## config.mk

```make
export PLATFORM = ihp-sg13g2
export DESIGN_NAME = seq_mul_ctrl
export DESIGN_NICKNAME = d
export VERILOG_FILES = /design/src/rtl/seq_mul_ctrl_pkg.sv /design/src/rtl/cla_32_bit.sv /design/src/rtl/seq_mul_ctrl.sv
export SDC_FILE = /design/constraint.sdc
export NUM_CORES = 1
export LEC_CHECK = 0
export ABC_AREA = 1
export CAP_MARGIN = 25
export CELL_PAD_IN_SITES_DETAIL_PLACEMENT = 1
export CELL_PAD_IN_SITES_GLOBAL_PLACEMENT = 1
export CORE_ASPECT_RATIO = 1.25
export CORE_MARGIN = 24
export CORE_UTILIZATION = 35
export DETAILED_ROUTE_END_ITERATION = 16
export DONT_BUFFER_PORTS = 1
export HOLD_SLACK_MARGIN = 0.02
export PLACE_DENSITY_LB_ADDON = 0.08
export SYNTH_ARGS = -nofsm -noshare
export SYNTH_HDL_FRONTEND = slang
export SYNTH_SLANG_ARGS = --single-unit
```

## constraint.sdc

```tcl
create_clock -name clk -period 7.9 [get_ports clk]
set_input_delay 0.395 -clock clk [delete_from_list [all_inputs] [get_ports clk]]
set_output_delay 0.395 -clock clk [all_outputs]
set_load 0.02 [all_outputs]
```

## src/rtl/seq_mul_ctrl_pkg.sv

```systemverilog
// rtl/seq_mul_ctrl_pkg.sv - shared multiplier definitions: operand width and iteration count
package seq_mul_ctrl_pkg;

  // Operand width of the datapath; the adder is a fixed 32-bit CLA
  localparam int MUL_WIDTH = 32;

  // One shift-add iteration per multiplier bit
  localparam int MUL_ITERS = 32;

  // Iteration counter width and the index of the final iteration
  localparam int                    MUL_CNT_W     = $clog2(MUL_ITERS);
  localparam logic [MUL_CNT_W-1:0]  MUL_LAST_ITER = MUL_CNT_W'(MUL_ITERS - 1);

endpackage

```

## src/rtl/cla_32_bit.sv

```systemverilog
// rtl/cla_32_bit.sv - 32-bit carry-lookahead adder built from 4-bit lookahead groups
module cla_32_bit (
  input  logic [31:0] i_a,
  input  logic [31:0] i_b,
  input  logic        i_cin,
  output logic [31:0] o_sum,
  output logic        o_cout
);

  logic [31:0] w_g;
  logic [31:0] w_p;
  logic [31:0] w_c;
  logic        w_cout;

  assign w_g = i_a & i_b;
  assign w_p = i_a ^ i_b;

  // Full lookahead inside each 4-bit group; group carries chain through group generate/propagate
  always_comb begin
    logic c_grp;
    logic grp_g;
    logic grp_p;
    w_c    = '0;
    c_grp  = i_cin;
    grp_g  = 1'b0;
    grp_p  = 1'b0;
    for (int k = 0; k < 8; k++) begin
      w_c[4*k]   = c_grp;
      w_c[4*k+1] = w_g[4*k] | (w_p[4*k] & c_grp);
      w_c[4*k+2] = w_g[4*k+1] | (w_p[4*k+1] & w_g[4*k])
                 | (w_p[4*k+1] & w_p[4*k] & c_grp);
      w_c[4*k+3] = w_g[4*k+2] | (w_p[4*k+2] & w_g[4*k+1])
                 | (w_p[4*k+2] & w_p[4*k+1] & w_g[4*k])
                 | (w_p[4*k+2] & w_p[4*k+1] & w_p[4*k] & c_grp);
      grp_g = w_g[4*k+3] | (w_p[4*k+3] & w_g[4*k+2])
            | (w_p[4*k+3] & w_p[4*k+2] & w_g[4*k+1])
            | (w_p[4*k+3] & w_p[4*k+2] & w_p[4*k+1] & w_g[4*k]);
      grp_p = w_p[4*k+3] & w_p[4*k+2] & w_p[4*k+1] & w_p[4*k];
      c_grp = grp_g | (grp_p & c_grp);
    end
    w_cout = c_grp;
  end

  assign o_sum  = w_p ^ w_c;
  assign o_cout = w_cout;

endmodule

```

## src/rtl/seq_mul_ctrl.sv

```systemverilog
// rtl/seq_mul_ctrl.sv - unsigned 32x32->64 shift-add multiplier, one iteration per clock
module seq_mul_ctrl
  import seq_mul_ctrl_pkg::*;
#(
  parameter int WIDTH = MUL_WIDTH
) (
  input  logic               clk,
  input  logic               rst,
  input  logic               start,
  input  logic [WIDTH-1:0]   a,
  input  logic [WIDTH-1:0]   b,
  output logic               busy,
  output logic               done,
  output logic [2*WIDTH-1:0] product
);

  typedef enum logic [1:0] {
    ST_IDLE = 2'd0,
    ST_RUN  = 2'd1,
    ST_DONE = 2'd2
  } state_t;

  state_t               r_state;
  state_t               w_next;
  logic                 w_load;
  logic                 w_busy;
  logic                 w_done;
  logic [WIDTH-1:0]     r_mcand;
  logic [WIDTH-1:0]     r_acc_hi;
  logic [WIDTH-1:0]     r_acc_lo;
  logic [MUL_CNT_W-1:0] r_count;
  logic [WIDTH-1:0]     w_addend;
  logic [WIDTH-1:0]     w_sum;
  logic                 w_cout;

  // Add the multiplicand only when the current multiplier bit is set
  assign w_addend = r_acc_lo[0] ? r_mcand : '0;

  cla_32_bit u_cla (
    .i_a    (r_acc_hi),
    .i_b    (w_addend),
    .i_cin  (1'b0),
    .o_sum  (w_sum),
    .o_cout (w_cout)
  );

  // State register; reset overrides any pending start
  always_ff @(posedge clk) begin
    if (rst) begin
      r_state <= ST_IDLE;
    end else begin
      r_state <= w_next;
    end
  end

  // Next-state and status decode; start is only honoured in IDLE and DONE
  always_comb begin
    w_next = r_state;
    w_load = 1'b0;
    w_busy = 1'b0;
    w_done = 1'b0;
    case (r_state)
      ST_IDLE: begin
        if (start) begin
          w_next = ST_RUN;
          w_load = 1'b1;
        end
      end
      ST_RUN: begin
        w_busy = 1'b1;
        if (r_count == MUL_LAST_ITER) begin
          w_next = ST_DONE;
        end
      end
      ST_DONE: begin
        w_done = 1'b1;
        if (start) begin
          w_next = ST_RUN;
          w_load = 1'b1;
        end else begin
          w_next = ST_IDLE;
        end
      end
      default: begin
        w_next = ST_IDLE;
      end
    endcase
  end

  // Operand capture and shift-add datapath; the adder carry-out becomes the new MSB of acc_hi
  always_ff @(posedge clk) begin
    if (rst) begin
      r_mcand  <= '0;
      r_acc_hi <= '0;
      r_acc_lo <= '0;
      r_count  <= '0;
    end else if (w_load) begin
      r_mcand  <= a;
      r_acc_hi <= '0;
      r_acc_lo <= b;
      r_count  <= '0;
    end else if (r_state == ST_RUN) begin
      {r_acc_hi, r_acc_lo} <= {w_cout, w_sum, r_acc_lo[WIDTH-1:1]};
      r_count              <= r_count + 1'b1;
    end
  end

  assign busy    = w_busy;
  assign done    = w_done;
  assign product = {r_acc_hi, r_acc_lo};

endmodule
```

# Word level (Yosys, flattened, before mapping)
# Cells that the tools add are included.
dict set report word_totals {
  output_inout_bits 66
  ff_bits 103
  wordCells 227
}
dict set report op_classes {
  reduce_logical 5
  add_sub_neg 1
  bitwise_logic 200
  n_eq_ne 5
  mux 11
}
# operator n
set op_table {}
lappend op_table {{bitwise AND 1 bit} 121}
lappend op_table {{two-way mux 32 bit} 3}
lappend op_table {{OR 1 bit} 76}
lappend op_table {{XOR 32 bit} 2}
lappend op_table {{bitwise AND 32 bit} 1}
lappend op_table {{case mux 2 bit (3 select lines)} 1}
lappend op_table {{adder 5 x 1 -> 5 bit, second input constant} 1}
lappend op_table {{== test 5 bit, second input constant} 1}
lappend op_table {{two-way mux 1 bit} 5}
lappend op_table {{two-way mux 2 bit} 2}
lappend op_table {{inequality test 2 bit, second input constant} 2}
lappend op_table {{OR reduction 2 bit} 2}
lappend op_table {{== test 2 x 1 -> 1 bit, second input constant} 1}
lappend op_table {{== test 2 bit, second input constant} 1}
lappend op_table {{zero test 2 bit} 1}
lappend op_table {{AND reduction 2 bit} 1}
lappend op_table {{nonzero test 2 bit} 1}

# Depth between registers and ports, before layout
# Gate-level depths: netlist (run 1).
dict set report depth {
  ltp_word 23
  ltp_mapped 52
  ltp_nobuf 51
}

# Hierarchy
# A second synthesis (run 1) with hierarchy kept.
dict set report hier_totals {
  hier_cells 765
  hier_area_um2 11379.9
}
# mod area_each_um2 cells_per_inst n_inst
set by_module_without_submodules {}
lappend by_module_without_submodules {seq_mul_ctrl 9404.0 566 1}
lappend by_module_without_submodules {cla_32_bit 1975.9 199 1}

# Worst setup path before layout (run 1)
# No wires, ideal clock.
dict set report synth_path {
  path_type {register -> register}
  start {register r_acc_lo[0]}
  end {register r_acc_hi[30]}
  arrival_ps 3083
  stages_incl_launch_ff 53
  setup_ps 118
  required_ps 7782
  path_slack_ps 4699
  path_cell_list {dfrbpq_1 -> buf_8 -> nand3_1 -> o21ai_1 -> nand2_2 -> nand2_2 -> nand2_2 -> nand2_2 -> nand2_2 -> nand2_2 -> nand2_2 -> nand2_2 -> nand2_2 -> nand3_1 -> nand3_1 -> nand2_2 -> nand2_2 -> nand2_2 -> [... 17 more ...] -> nand2_2 -> nand2_2 -> nand2_2 -> nand3_1 -> nand2_2 -> nand2_2 -> nand2_2 -> nand2_2 -> nand2_2 -> nand2_2 -> nand2_2 -> nand2_2 -> nand2_2 -> nand2_2 -> nand2_2 -> nand2b_2 -> nor2b_2 -> nor2b_2}
}
dict set report synth_between {
  elab_chain_cells 21
}
# item line
set synth_lines {}
lappend synth_lines {{start, declared} seq_mul_ctrl.sv:30} ;# logic [WIDTH-1:0] r_acc_lo;
lappend synth_lines {{start signal, assigned} seq_mul_ctrl.sv:103} ;# {r_acc_hi, r_acc_lo} <= {w_cout, w_sum, r_acc_lo[WIDTH-1:1]};
lappend synth_lines {{two-way mux 32 bit (*)} seq_mul_ctrl.sv:37} ;# assign w_addend = r_acc_lo[0] ? r_mcand : '0;
lappend synth_lines {{XOR 32 bit / bitwise AND 32 bit (equally long branches)} {cla_32_bit.sv:16, cla_32_bit.sv:15}}
lappend synth_lines {{bitwise AND 1 bit (on tied branches)} {cla_32_bit.sv:35, cla_32_bit.sv:36, cla_32_bit.sv:37}}
lappend synth_lines {{OR 1 bit, or another cell as far along} cla_32_bit.sv:35} ;# grp_g = w_g[4*k+3] | (w_p[4*k+3] & w_g[4*k+2])
lappend synth_lines {{OR 1 bit / bitwise AND 1 bit (equally long branches)} {cla_32_bit.sv:36, cla_32_bit.sv:37}}
lappend synth_lines {{OR 1 bit} cla_32_bit.sv:37} ;# | (w_p[4*k+3] & w_p[4*k+2] & w_p[4*k+1] & w_g[4*k]);
lappend synth_lines {{bitwise AND 1 bit} cla_32_bit.sv:39} ;# c_grp = grp_g | (grp_p & c_grp);
lappend synth_lines {{OR 1 bit} cla_32_bit.sv:39}
lappend synth_lines {{[... 5 more ...]} -}
lappend synth_lines {{OR 1 bit} cla_32_bit.sv:39}
lappend synth_lines {{bitwise AND 1 bit} cla_32_bit.sv:39}
lappend synth_lines {{OR 1 bit} cla_32_bit.sv:39}
lappend synth_lines {{bitwise AND 1 bit} cla_32_bit.sv:39}
lappend synth_lines {{OR 1 bit} cla_32_bit.sv:39}
lappend synth_lines {{bitwise AND 1 bit} cla_32_bit.sv:34} ;# | (w_p[4*k+2] & w_p[4*k+1] & w_p[4*k] & c_grp);
lappend synth_lines {{OR 1 bit} cla_32_bit.sv:34}
lappend synth_lines {{XOR 32 bit (*)} cla_32_bit.sv:44} ;# assign o_sum = w_p ^ w_c;
lappend synth_lines {{end signal, assigned} seq_mul_ctrl.sv:103}
lappend synth_lines {{end, declared} seq_mul_ctrl.sv:29} ;# logic [WIDTH-1:0] r_acc_hi;
# Every way passes the cells marked *; elsewhere a longest branch is shown, timed or not.
# A chain may end at the register's enable or synchronous reset.

# Final worst setup path (run 1)
# Ends and elaborated chain as after synthesis.

==> out/metrics.yaml, run 1 <==
cts_max_path_buffers: 2
critical_path.max_stage_delay_ns: 0.21
cts_tree: "built"
tapcell.inserted: 0
postCtsResizedCells: 0
grt_antenna_before_repair: 0
finalSetupTns_ns: 0
clock.fmax_ghz: 0.269
cts.hold.buffers_added: 0
p_total_mw: 1.36
min_period_ns: 3.71
rsz_0062_raised_after_global_routing: "no"
warning_count_from_the_yosys_run: 1
clock-skew-final_ns: 0.0103
synth-xor-area-share_pct: 4.05
status: "finished with violations"
final_layout_size_suffix_gt1_share_pct: 7.83
preCtsSetupSlack_ns: 4.21
port_buffers: 0
cts_setup_buffers: 0
wl_per_cell_um: 28.3
wl_um: 22400
violations: "fanout limit"
slowest_stage: "sg13g2_dfrbpq_1"
fp.dieH_um: 237
largest_family_of_logic_cells_by_synthesized_area: "compound AO/OA/AOI/OAI gates"
grt.overflow.total: 0
clock_sinks: 103
finish.instance_area_sq_mm: 0.0116
synth.cell_area_sq_mm: 0.0100
worstRegToRegCells: 51
synth_compound_area_share_pct: 22.5
p_leak_nw: 1000
drcViolationCount: 0
pin_count_of_the_biggest_net_entering_global_routing: 17
routed-via-count: 4523
number_of_drc_markers_after_the_initial_detailed_route_iteration: 218
worstSetupStartpoint: "r_acc_lo[0]$_SDFFE_PP0P_"
path_clk_slew_ns: 0.03
max_cap_violations: 0
timing.final.crit_share_pct: 47.0
final_core_util_pct: 41.5
crit_end: "r_acc_hi[30]$_SDFFE_PP0P_"
ant_diodes: 0
p_per_area_mw_per_mm2: 117
cell_row_count: 49
timing.reg2reg.setup_slack_ns: 4.19
track_usage_pct: 6.58
crit_arrival_ns: 3.90
post_synth_and_or_nand_nor_area_fraction_pct: 14.6
report.final.slew_viol_count: 0
path_max_fanout: 8
cts-htree-levels: 4
critical_path_startpoint_category: "flip-flop"
floorplan.core_area_sq_mm: 0.0280
worst_slack_ns: 4.19
postSynthRegisterBits: 103
clk_root_buf: "sg13g2_buf_8"
clkLatencyLatePin_ns: 0.31
io_pins: 133
vias_per_cell: 5.71
num-fill-cells: 1987
final_nets: 852
ant_nets_after_route: 0
die_area_sq_mm: 0.0473
wire_length_of_the_first_global_routing_pass_um: 34400
path_class: "reg -> reg"
placed_cell_area_sq_mm: 0.0108
fp.dieW_um: 199
timing.hold.worst.class: "in -> reg"
max-vdd-ir-drop_mv: 1.03
setup_violations: 0
finalWeightedCongestion: 0.552
post_synth.cell_area_avg_sq_um: 15.5
path_common_cell: "sg13g2_nand2_2"
start_util_pct: 35.8
drv_fanout: 1
syn_to_layout_area_delta_pct: 15.8
cts_buffers: 17
timing.critical_path.required_ns: 8.09
hpwlAfterDp_um: 18500
worst_r2r_endpoint: "r_acc_hi[30]$_SDFFE_PP0P_"
critical_path.reg2reg.startpoint: "r_acc_lo[0]$_SDFFE_PP0P_"
finalHoldViolCount: 0
drt_first_pass_iters: 4
seq_area_frac_synth_pct: 50.3
measured_slew_at_the_worst_slew_check_pin_ns: 0.264
synthDistinctLibCells: 25
max_slew_margin_pct: 89.5
postSynthCellCount: 649
synth_mux_area_share_pct: 0
number_of_global_route_vias_before_repair: 4805
critPathCaptureType: "flip-flop"
## synthesized netlist by cell type (all sizes together)
master,number,area share [%]
o21ai,107,9.7
dfrbpq,103,50
a21oi,91,8.2
inv,89,5.0
nand2,53,5.3
buf,41,3.6
a221oi,31,4.5
nor2b,30,2.8
nand3,28,2.5
xnor2,25,3.6
nor2,20,1.4
nand2b,11,1.0
nor3,11,0.99
xor2,3,0.43
and3,2,0.25
a21o,1,0.13
and2,1,0.090
nand4,1,0.11
tiehi,1,0.072
## where the power goes
part	switching (mW)	internal [mW]
sequential	0.0353	0.753
clock	0.160	0.307
combinational	0.0696	0.0303
total	0.265	1.09
## logic make-up after synthesis
group	count (synthesis)
compound gates	230
simple gates	157
buf+inv	130
flops	103
xor+xnor	28
other cells	1
## worst max-delay path, delay by kind of cell, from the launching register on
family,cells,cell delay (ns)
buf+inv,2,0.38
flops,1,0.21
simple gates,49,2.95
## layer usage
layer / wire length, um / track usage (%) / part of all wire [%]
Metal3: 9480 / 10.0 / 42
Metal4: 341 / 0 / 1.5
Metal2: 12600 / 17.1 / 56
Metal5: 0 / 0 / 0
## state kept, by name, indices dropped and copies added (netlist names)
register,flops
r_state,2
r_count,5
r_acc_hi,32
r_acc_lo,32
r_mcand,32
## per-stage QoR
| stage | hold slack, ns | std cells |
|---|---|---|
| 2_1_floorplan | 0.266 | 751 |
| 3_3_place_gp | 0.280 | 766 |
| 3_5_place_dp | 0.285 | 766 |
| 4_1_cts | 0.133 | 792 |
| 5_1_grt | 0.139 | 792 |
| 6_report | 0.153 | 792 |
## final cells by class
| class | instances | area (sq um) | share of cell area [%] |
|---|---|---|---|
| inverter | 89 | 497 | 4.28 |
| clock buffer | 17 | 749 | 6.45 |
| timing repair buffer | 56 | 406 | 3.50 |
| tie | 103 | 748 | 6.43 |
| sequential | 103 | 5050 | 43.4 |
| clock inverter | 9 | 49.0 | 0.421 |
| multi-input combinational | 415 | 4130 | 35.5 |
## cells in the final DEF, fill, tap and decap left out, drive strengths merged, types with 28 or more instances in the layout
cell,instances
dfrbpq,103
a221oi,31
buf,73
nor2b,30
nand3,28
nand2,53
inv,98
a21oi,91
o21ai,107
tiehi,103
## how the worst min path moves through the flow
stage                                    end  slack (ns)                     start  cells past startpoint
global route         r_state[1]$_SDFFE_PP0P_        0.14                       rst                      1
detailed placement  r_mcand[31]$_SDFFE_PP0P_        0.28  r_mcand[31]$_SDFFE_PP0P_                      2
finish               r_state[1]$_SDFFE_PP0P_        0.15                       rst                      1
global placement    r_mcand[23]$_SDFFE_PP0P_        0.28  r_mcand[23]$_SDFFE_PP0P_                      2
floorplan           r_mcand[23]$_SDFFE_PP0P_        0.27  r_mcand[23]$_SDFFE_PP0P_                      2
CTS                  r_state[1]$_SDFFE_PP0P_        0.13                       rst                      1
(Power assumes the default switching activity.)
==> inputs of run 2 (changes only) <==
- ABC_AREA: 1 -> 0
- clock period: 7.9 -> 3.74 ns (I/O delays scaled with it)
==> run 2 against run 1 <==
  * The flow still finishes with violations (fanout limit)
  * Area after synthesis is 23% higher
  * Combinational power grew to 2.6 times the previous value
  * Core utilization is 1.1 points higher
  * Global-route usage is 0.84 points higher
  * Routed wire length up 40%
  * Clock skew shrank 0.0065 ns
  * Critical endpoint is now r_acc_hi[29]$_SDFFE_PP0P_
==> out/metrics.yaml, run 2 <==
post-synth-top-count-cell: "sg13g2_nor2_1"
path_clk_slew_ns: 0.03  # about the same
number_of_global_route_vias_before_repair: 6652  # +38%
pwr-share-seq_pct: 56.5  # -1.7 points
ant_diodes: 0  # unchanged
clock-skew-final_ns: 0.00381  # -0.00645 ns
cell_row_count: 54  # +10%
report.final.slew_viol_count: 0  # unchanged
mostFrequentLayoutCells: "sg13g2_nor2_1, sg13g2_nand2_1, sg13g2_dfrbpq_1, sg13g2_tiehi, sg13g2_a21oi_1"
crit_end: "r_acc_hi[29]$_SDFFE_PP0P_"
wire_length_of_the_first_global_routing_pass_um: 47700  # +38%
worstRegToRegCells: 14  # -73%
port_buffers: 0  # unchanged
fp.dieH_um: 258  # +8.7%
power.share.switching_pct: 20.0  # +0.48 points
postSynthCellCount: 893  # +38%
cts_buffers: 17  # unchanged
routed-via-count: 6312  # +40%
grt.overflow.total: 0  # unchanged
power.switching_uw: 580  # +120%
pin_count_of_the_biggest_net_entering_global_routing: 66  # +49
worst_r2r_endpoint: "r_acc_hi[29]$_SDFFE_PP0P_"
max_cap_violations: 0  # unchanged
clkLatencyLatePin_ns: 0.30  # about the same
min_period_ns: 2.68  # -1.03 ns
synth_largest_area_cell: "sg13g2_dfrbpq_1"
start_util_pct: 36.0  # +0.19 points
p_total_mw: 2.90  # +110%
floorplan.core_area_sq_mm: 0.0343  # +22%
timing.critical_path.required_ns: 3.92  # -4.17 ns
drv_fanout: 1  # unchanged
measured_slew_at_the_worst_slew_check_pin_ns: 0.391  # +0.127 ns
drt_first_pass_iters: 4  # unchanged
clock.fmax_ghz: 0.373  # +39%
finalSetupTns_ns: 0  # unchanged
placed_cell_area_sq_mm: 0.0127  # +18%
post_synth.cell_area_avg_sq_um: 13.8  # -11%
crit_chain: "buf_1, buf_1, buf_1, buf_1, nand2_2, xor2_1, or3_1, o21ai_1, nor3_1, nor3_1, and3_2, mux2_1, and3_1, nor3_2"
grt_antenna_before_repair: 0  # unchanged
seq_area_frac_synth_pct: 40.8  # -9.4 points
critical_path.max_stage_delay_ns: 0.31  # +0.10 ns
use_metal2_pct: 18.5  # +1.4 points
warning_count_from_the_yosys_run: 1  # unchanged
path_max_fanout: 8  # unchanged
critical_path_startpoint_category: "flip-flop"
postSynthRegisterBits: 103  # unchanged
max_slew_margin_pct: 84.4  # -5.0 points
most_frequent_standard_cell_in_the_layout_excluding_fill_and_tap_cells: "sg13g2_nor2_1"
wl_um: 31500  # +40%
max-vdd-ir-drop_mv: 7.40  # +620%
post_synth_most_frequent_cells: "sg13g2_nor2_1, sg13g2_nand2_1, sg13g2_dfrbpq_1, sg13g2_a21oi_1, sg13g2_buf_1"
path_class: "reg -> reg"
number_of_drc_markers_after_the_initial_detailed_route_iteration: 255  # +17%
layout_top_registers: "r_acc_hi (32), r_acc_lo (32), r_mcand (32)"
worstSetupStartpoint: "r_acc_lo[0]$_SDFFE_PP0P_"
io_pins: 133  # unchanged
synthDistinctLibCells: 38  # +52%
rsz_0062_raised_after_global_routing: "no"
hpwlAfterDp_um: 23800  # +29%
timing.hold.worst.class: "in -> reg"
cts_max_path_buffers: 2  # unchanged
cellInternalPower_mw: 2.32  # +110%
post-synth-top-area-fraction_pct: 40.8  # -9.4 points
wl_per_cell_um: 29.5  # +4.2%
slowest_stage: "sg13g2_dfrbpq_1"
combPwrFrac_pct: 8.8  # +1.4 points
path_common_cell: "sg13g2_buf_1"
postCtsResizedCells: 0  # unchanged
p_leak_nw: 1190  # +19%
synth.cell_area_sq_mm: 0.0124  # +23%
grt-busiest-layer: "Metal2"
drcViolationCount: 0  # unchanged
timing.reg2reg.setup_slack_ns: 1.06  # -3.13 ns
ant_nets_after_route: 0  # unchanged
critPathCaptureType: "flip-flop"
status: "finished with violations"
die_area_sq_mm: 0.0558  # +18%
grtUsagemetal3_pct: 11.8  # +1.8 points
pwr-share-clk_pct: 34.6  # about the same
finalHoldViolCount: 0  # unchanged
clock_sinks: 103  # unchanged
instances_no_fill: 1066  # +35%
track_usage_pct: 7.42  # +0.84 points
fp.dieW_um: 216  # +8.3%
ys_top_cells_by_area: "sg13g2_dfrbpq_1, sg13g2_nor2_1, sg13g2_nand2_1"
crit_arrival_ns: 2.86  # -1.04 ns
cts_tree: "built"
grt_util_metal4_pct: 0.231  # +0.23 points
critical_path.reg2reg.startpoint: "r_acc_lo[0]$_SDFFE_PP0P_"
cts-htree-levels: 4  # unchanged
syn_to_layout_area_delta_pct: 18.3
setup_violations: 0  # unchanged
timing.final.crit_share_pct: 71.6  # +25 points
clk_root_buf: "sg13g2_buf_8"
post-place-cells: 967  # +26%
yosys_most_used_dff: "sg13g2_dfrbpq_1"
finalWeightedCongestion: 0.540  # -2.2%
finish.instance_area_sq_mm: 0.0146  # +26%
violations: "fanout limit"
p_per_area_mw_per_mm2: 198  # +70%
final_layout_size_suffix_gt1_share_pct: 2.53  # -5.3 points
vias_per_cell: 5.92  # +3.7%
final_nets: 1126  # +32%
tapcell.inserted: 0  # unchanged
[run 2: cell types whose count changed after synthesis, moves of 14 or more]
| cell | previous run | this run |
|---|---|---|
| sg13g2_nand2_1 | 13 | 153 |
| sg13g2_nor2_1 | 20 | 160 |
| sg13g2_inv_1 | 88 | 16 |
| sg13g2_o21ai_1 | 107 | 45 |
| sg13g2_nand2_2 | 40 | 3 |
| sg13g2_nor4_1 | 0 | 33 |
| sg13g2_buf_1 | 34 | 56 |
| sg13g2_a221oi_1 | 31 | 10 |
| sg13g2_nor2b_1 | 27 | 8 |
| sg13g2_a22oi_1 | 0 | 18 |
| sg13g2_nand3_1 | 28 | 12 |
| sg13g2_a21o_1 | 1 | 16 |
| sg13g2_xor2_1 | 3 | 18 |
| sg13g2_xnor2_1 | 25 | 39 |
[run 2: area by class of cell]
class,instances,area (sq um)
multi-input cells,696,6490
tie cells,103,748
fillers,2499,19700
clock inverters,9,49.0
flip-flops and latches,103,5050
repair buffers,121,1440
inverters,17,94.3
clock buffers,17,749
[run 2: stage by stage]
step / worst slack, ns / util (%) / hold slack [ns]
after floorplan: 1.83 / - / 0.286
after global placement: 1.21 / 37.1 / 0.281
after detailed placement: 1.07 / 37.1 / 0.279
after CTS: 1.06 / 42.4 / 0.0211
after global routing: 0.831 / 42.6 / 0.0304
final: 1.06 / 42.6 / 0.0365
[run 2: cell families (layout without fill, tap and decap cells)]
kind of cell | count (synthesis) | after routing | share of synthesized area [%]
XOR/XNOR | 57 | 57 | 6.70
other | 1 | 103 | 0.0587
AO/OA/AOI/OAI | 177 | 177 | 14.3
flip-flops | 103 | 103 | 40.8
buffers and inverters | 93 | 164 | 6.57
multiplexers | 12 | 12 | 1.76
AND/OR/NAND/NOR | 450 | 450 | 29.8
[run 2: worst min-delay path by stage]
stage,end,startpoint,depth (start not counted)
finish,r_acc_lo[9]$_SDFFE_PP0P_,b[9],2
global route,r_acc_lo[9]$_SDFFE_PP0P_,b[9],2
CTS,r_acc_lo[9]$_SDFFE_PP0P_,b[9],2
detailed placement,r_acc_lo[14]$_SDFFE_PP0P_,rst,1
global placement,r_mcand[5]$_SDFFE_PP0P_,rst,1
floorplan,r_mcand[19]$_SDFFE_PP0P_,r_mcand[19]$_SDFFE_PP0P_,2
[run 2: routing by layer]
metal | routed length (um) | part of all wire, %
Metal3 | 14200 | 45
Metal4 | 647 | 2.1
Metal5 | 0 | 0
Metal2 | 16600 | 53
[run 2: power groups by stage]
stage	sequential [mW]	clock [mW]	combinational (mW)
2_1_floorplan	1.63	0	0.175
3_3_place_gp	1.66	0	0.194
3_5_place_dp	1.66	0	0.203
4_1_cts	1.64	1.04	0.253
5_1_grt	1.65	1.07	0.291
6_report	1.64	1.00	0.256
[run 2: worst max-delay path, delay by kind of cell (launching register included)]
kind,cells,cell delay (ns)
and+or+nand+nor,7,0.99
buffers and inverters,4,0.80
DFF,1,0.31
xor gates and xnor gates,1,0.18
muxes,1,0.18
AOI/OAI and AO/OA,1,0.08
[run 2: what timing repair did]
| action | 4_1_cts | 5_1_grt |
|---|---|---|
| setup buffers | 0 | 0 |
| hold buffers | 62 | 0 |
| hold endpoints to repair | 65 | 0 |
==> inputs of run 3 (changes only) <==
- clock period: 3.74 -> 2.3 ns (I/O delays scaled with it)
==> run 3 against run 2 <==
  * The flow still finishes with violations (fanout limit)
  * Power is 63% higher
  * Critical endpoint unchanged
  * Register-to-register slack got worse by 0.90 ns
  * Clock skew grew 0.0019 ns
  * Clock-buffer cell count unchanged
==> out/metrics.yaml, run 3 (synthesis results as in run 2) <==
final_core_util_pct: 43.5  # +0.90 points
setup_violations: 0  # unchanged
grtUsagemetal3_pct: 11.8  # -0.036 points
use_metal2_pct: 17.6  # -0.91 points
cts_max_path_buffers: 2  # unchanged
layout_top_registers: "r_acc_hi (32), r_acc_lo (32), r_mcand (32)"
instances_no_fill: 1101  # +3.3%
num-fill-cells: 2472  # -1.1%
fp.dieH_um: 258  # unchanged
timing.critical_path.required_ns: 2.48  # -1.44 ns
grt.overflow.total: 0  # unchanged
port_buffers: 0  # unchanged
worst_hold_margin_ns: 0.0632  # +0.0267 ns
mostFrequentLayoutCells: "sg13g2_nor2_1, sg13g2_nand2_1, sg13g2_tiehi"
final_nets: 1161  # +3.1%
critPathCaptureType: "flip-flop"
final_layout_size_suffix_gt1_share_pct: 3.18  # +0.65 points
finalHoldViolCount: 0  # unchanged
final-seq-area_sq_mm: 0.00505  # about the same
drcViolationCount: 0  # unchanged
cts_buffers: 17  # unchanged
drv_fanout: 1  # unchanged
wire_length_of_the_first_global_routing_pass_um: 46900  # -1.6%
grt_util_metal4_pct: 0.533  # +0.30 points
clock_sinks: 103  # unchanged
max_slew_margin_pct: 83.2  # -1.3 points
max-vdd-ir-drop_mv: 3.86  # -48%
drt_first_pass_iters: 4  # unchanged
wl_per_cell_um: 27.9  # -5.6%
grt_antenna_before_repair: 0  # unchanged
fp.dieW_um: 216  # unchanged
track_usage_pct: 7.28  # -0.14 points
post-place-cells: 990  # +2.4%
path_max_fanout: 8  # unchanged
placed_cell_area_sq_mm: 0.0129  # +1.3%
ant_nets_after_route: 0  # unchanged
hpwlAfterDp_um: 23500  # -1.1%
grt-busiest-layer: "Metal2"
syn_to_layout_area_delta_pct: 20.8
start_util_pct: 36.0  # unchanged
critical_path_startpoint_category: "flip-flop"
cts_tree: "built"
measured_slew_at_the_worst_slew_check_pin_ns: 0.422  # +0.0314 ns
wl_um: 30700  # -2.5%
clk_root_buf: "sg13g2_buf_8"
preCtsSetupSlack_ns: 0.0504  # -1.02 ns
report.final.slew_viol_count: 0  # unchanged
critical_path.max_stage_delay_ns: 0.23  # -0.08 ns
path_class: "reg -> reg"
crit_arrival_ns: 2.32  # -0.54 ns
finish.instance_area_sq_mm: 0.0149  # +2.1%
clkLatencyLatePin_ns: 0.31  # about the same
number_of_drc_markers_after_the_initial_detailed_route_iteration: 280  # +9.8%
worst_slack_ns: 0.160  # -0.902 ns
min_period_ns: 2.14  # -0.538 ns
floorplan.core_area_sq_mm: 0.0343  # unchanged
finalSetupTns_ns: 0  # unchanged
p_leak_nw: 1180  # -1.4%
io_pins: 133  # unchanged
status: "finished with violations"
p_per_area_mw_per_mm2: 316  # +59%
max_cap_violations: 0  # unchanged
timing.final.crit_share_pct: 93.1  # +21 points
violations: "fanout limit"
most_frequent_standard_cell_in_the_layout_excluding_fill_and_tap_cells: "sg13g2_nor2_1"
slowest_stage: "sg13g2_dfrbpq_2"
multi_input_comb_area_sq_mm: 0.00650  # about the same
clock-skew-final_ns: 0.00571  # +0.00190 ns
timing.hold.worst.class: "in -> reg"
ant_diodes: 0  # unchanged
crit_chain: "buf_1, a21oi_1, a221oi_1, and4_1, nand2_1, o21ai_1, buf_2, o21ai_1, buf_1, nand4_1, and3_2, mux2_1, and3_1, nor3_2"
tapcell.inserted: 0  # unchanged
p_total_mw: 4.71  # +63%
pin_count_of_the_biggest_net_entering_global_routing: 66  # unchanged
path_clk_slew_ns: 0.03  # about the same
routed-via-count: 6378  # +1.0%
finalWeightedCongestion: 0.540  # about the same
cell_row_count: 54  # unchanged
die_area_sq_mm: 0.0558  # unchanged
number_of_global_route_vias_before_repair: 6686  # +0.51%
cts-htree-levels: 4  # unchanged
vias_per_cell: 5.79  # -2.2%
clock.fmax_ghz: 0.467  # +25%
-- run 3: cell types whose count changed in the layout (fill, tap and decap cells not counted), sizes merged --
cell and delta:
buf +31, dlygate4sd3 +4
-- run 3: report_power, final --
group | internal [mW] | switching, mW
Sequential | 2.55 | 0.114
Clock | 1.05 | 0.570
Combinational | 0.178 | 0.248
-- run 3: critical path, delay by kind of cell (launching register included) --
| kind | cells | cell delay [ns] |
|---|---|---|
| AND/OR/NAND/NOR | 6 | 0.72 |
| AO/OA/AOI/OAI | 4 | 0.52 |
| flip-flops | 1 | 0.23 |
| multiplexers | 1 | 0.18 |
| buffers and inverters | 3 | 0.36 |
-- run 3: routing by layer --
| metal | wire length, um | share of wire, % |
|---|---|---|
| Metal2 | 15800 | 51 |
| Metal5 | 8 | 0.026 |
| Metal3 | 13900 | 45 |
| Metal4 | 969 | 3.2 |
-- run 3: repair_timing --
action / 4_1_cts / 5_1_grt
setup buffers: 0 / 8
hold endpoints to repair: 65 / 0
hold buffers: 66 / 0
gates resized for setup: 0 / 3
endpoints found under the setup margin: 0 / 7
-- run 3: worst paths after layout --
path / start / slack [ns] / cells after the start / end
max reg2reg: r_acc_lo[0]$_SDFFE_PP0P_ / 0.16 / 14 / r_acc_hi[29]$_SDFFE_PP0P_
max: r_acc_lo[0]$_SDFFE_PP0P_ / 0.16 / 14 / r_acc_hi[29]$_SDFFE_PP0P_
min reg2reg: r_mcand[24]$_SDFFE_PP0P_ / 0.33 / 2 / r_mcand[24]$_SDFFE_PP0P_
min: rst / 0.06 / 2 / r_acc_hi[4]$_SDFFE_PP0P_
-- run 3: final cells by class --
class,instances,area share (%)
Timing Repair Buffer,156,11.7
Multi-Input combinational cell,696,43.5
Sequential cell,103,33.8
Clock buffer,17,5.02
Inverter,17,0.632
Tie cell,103,5.01
Clock inverter,9,0.328
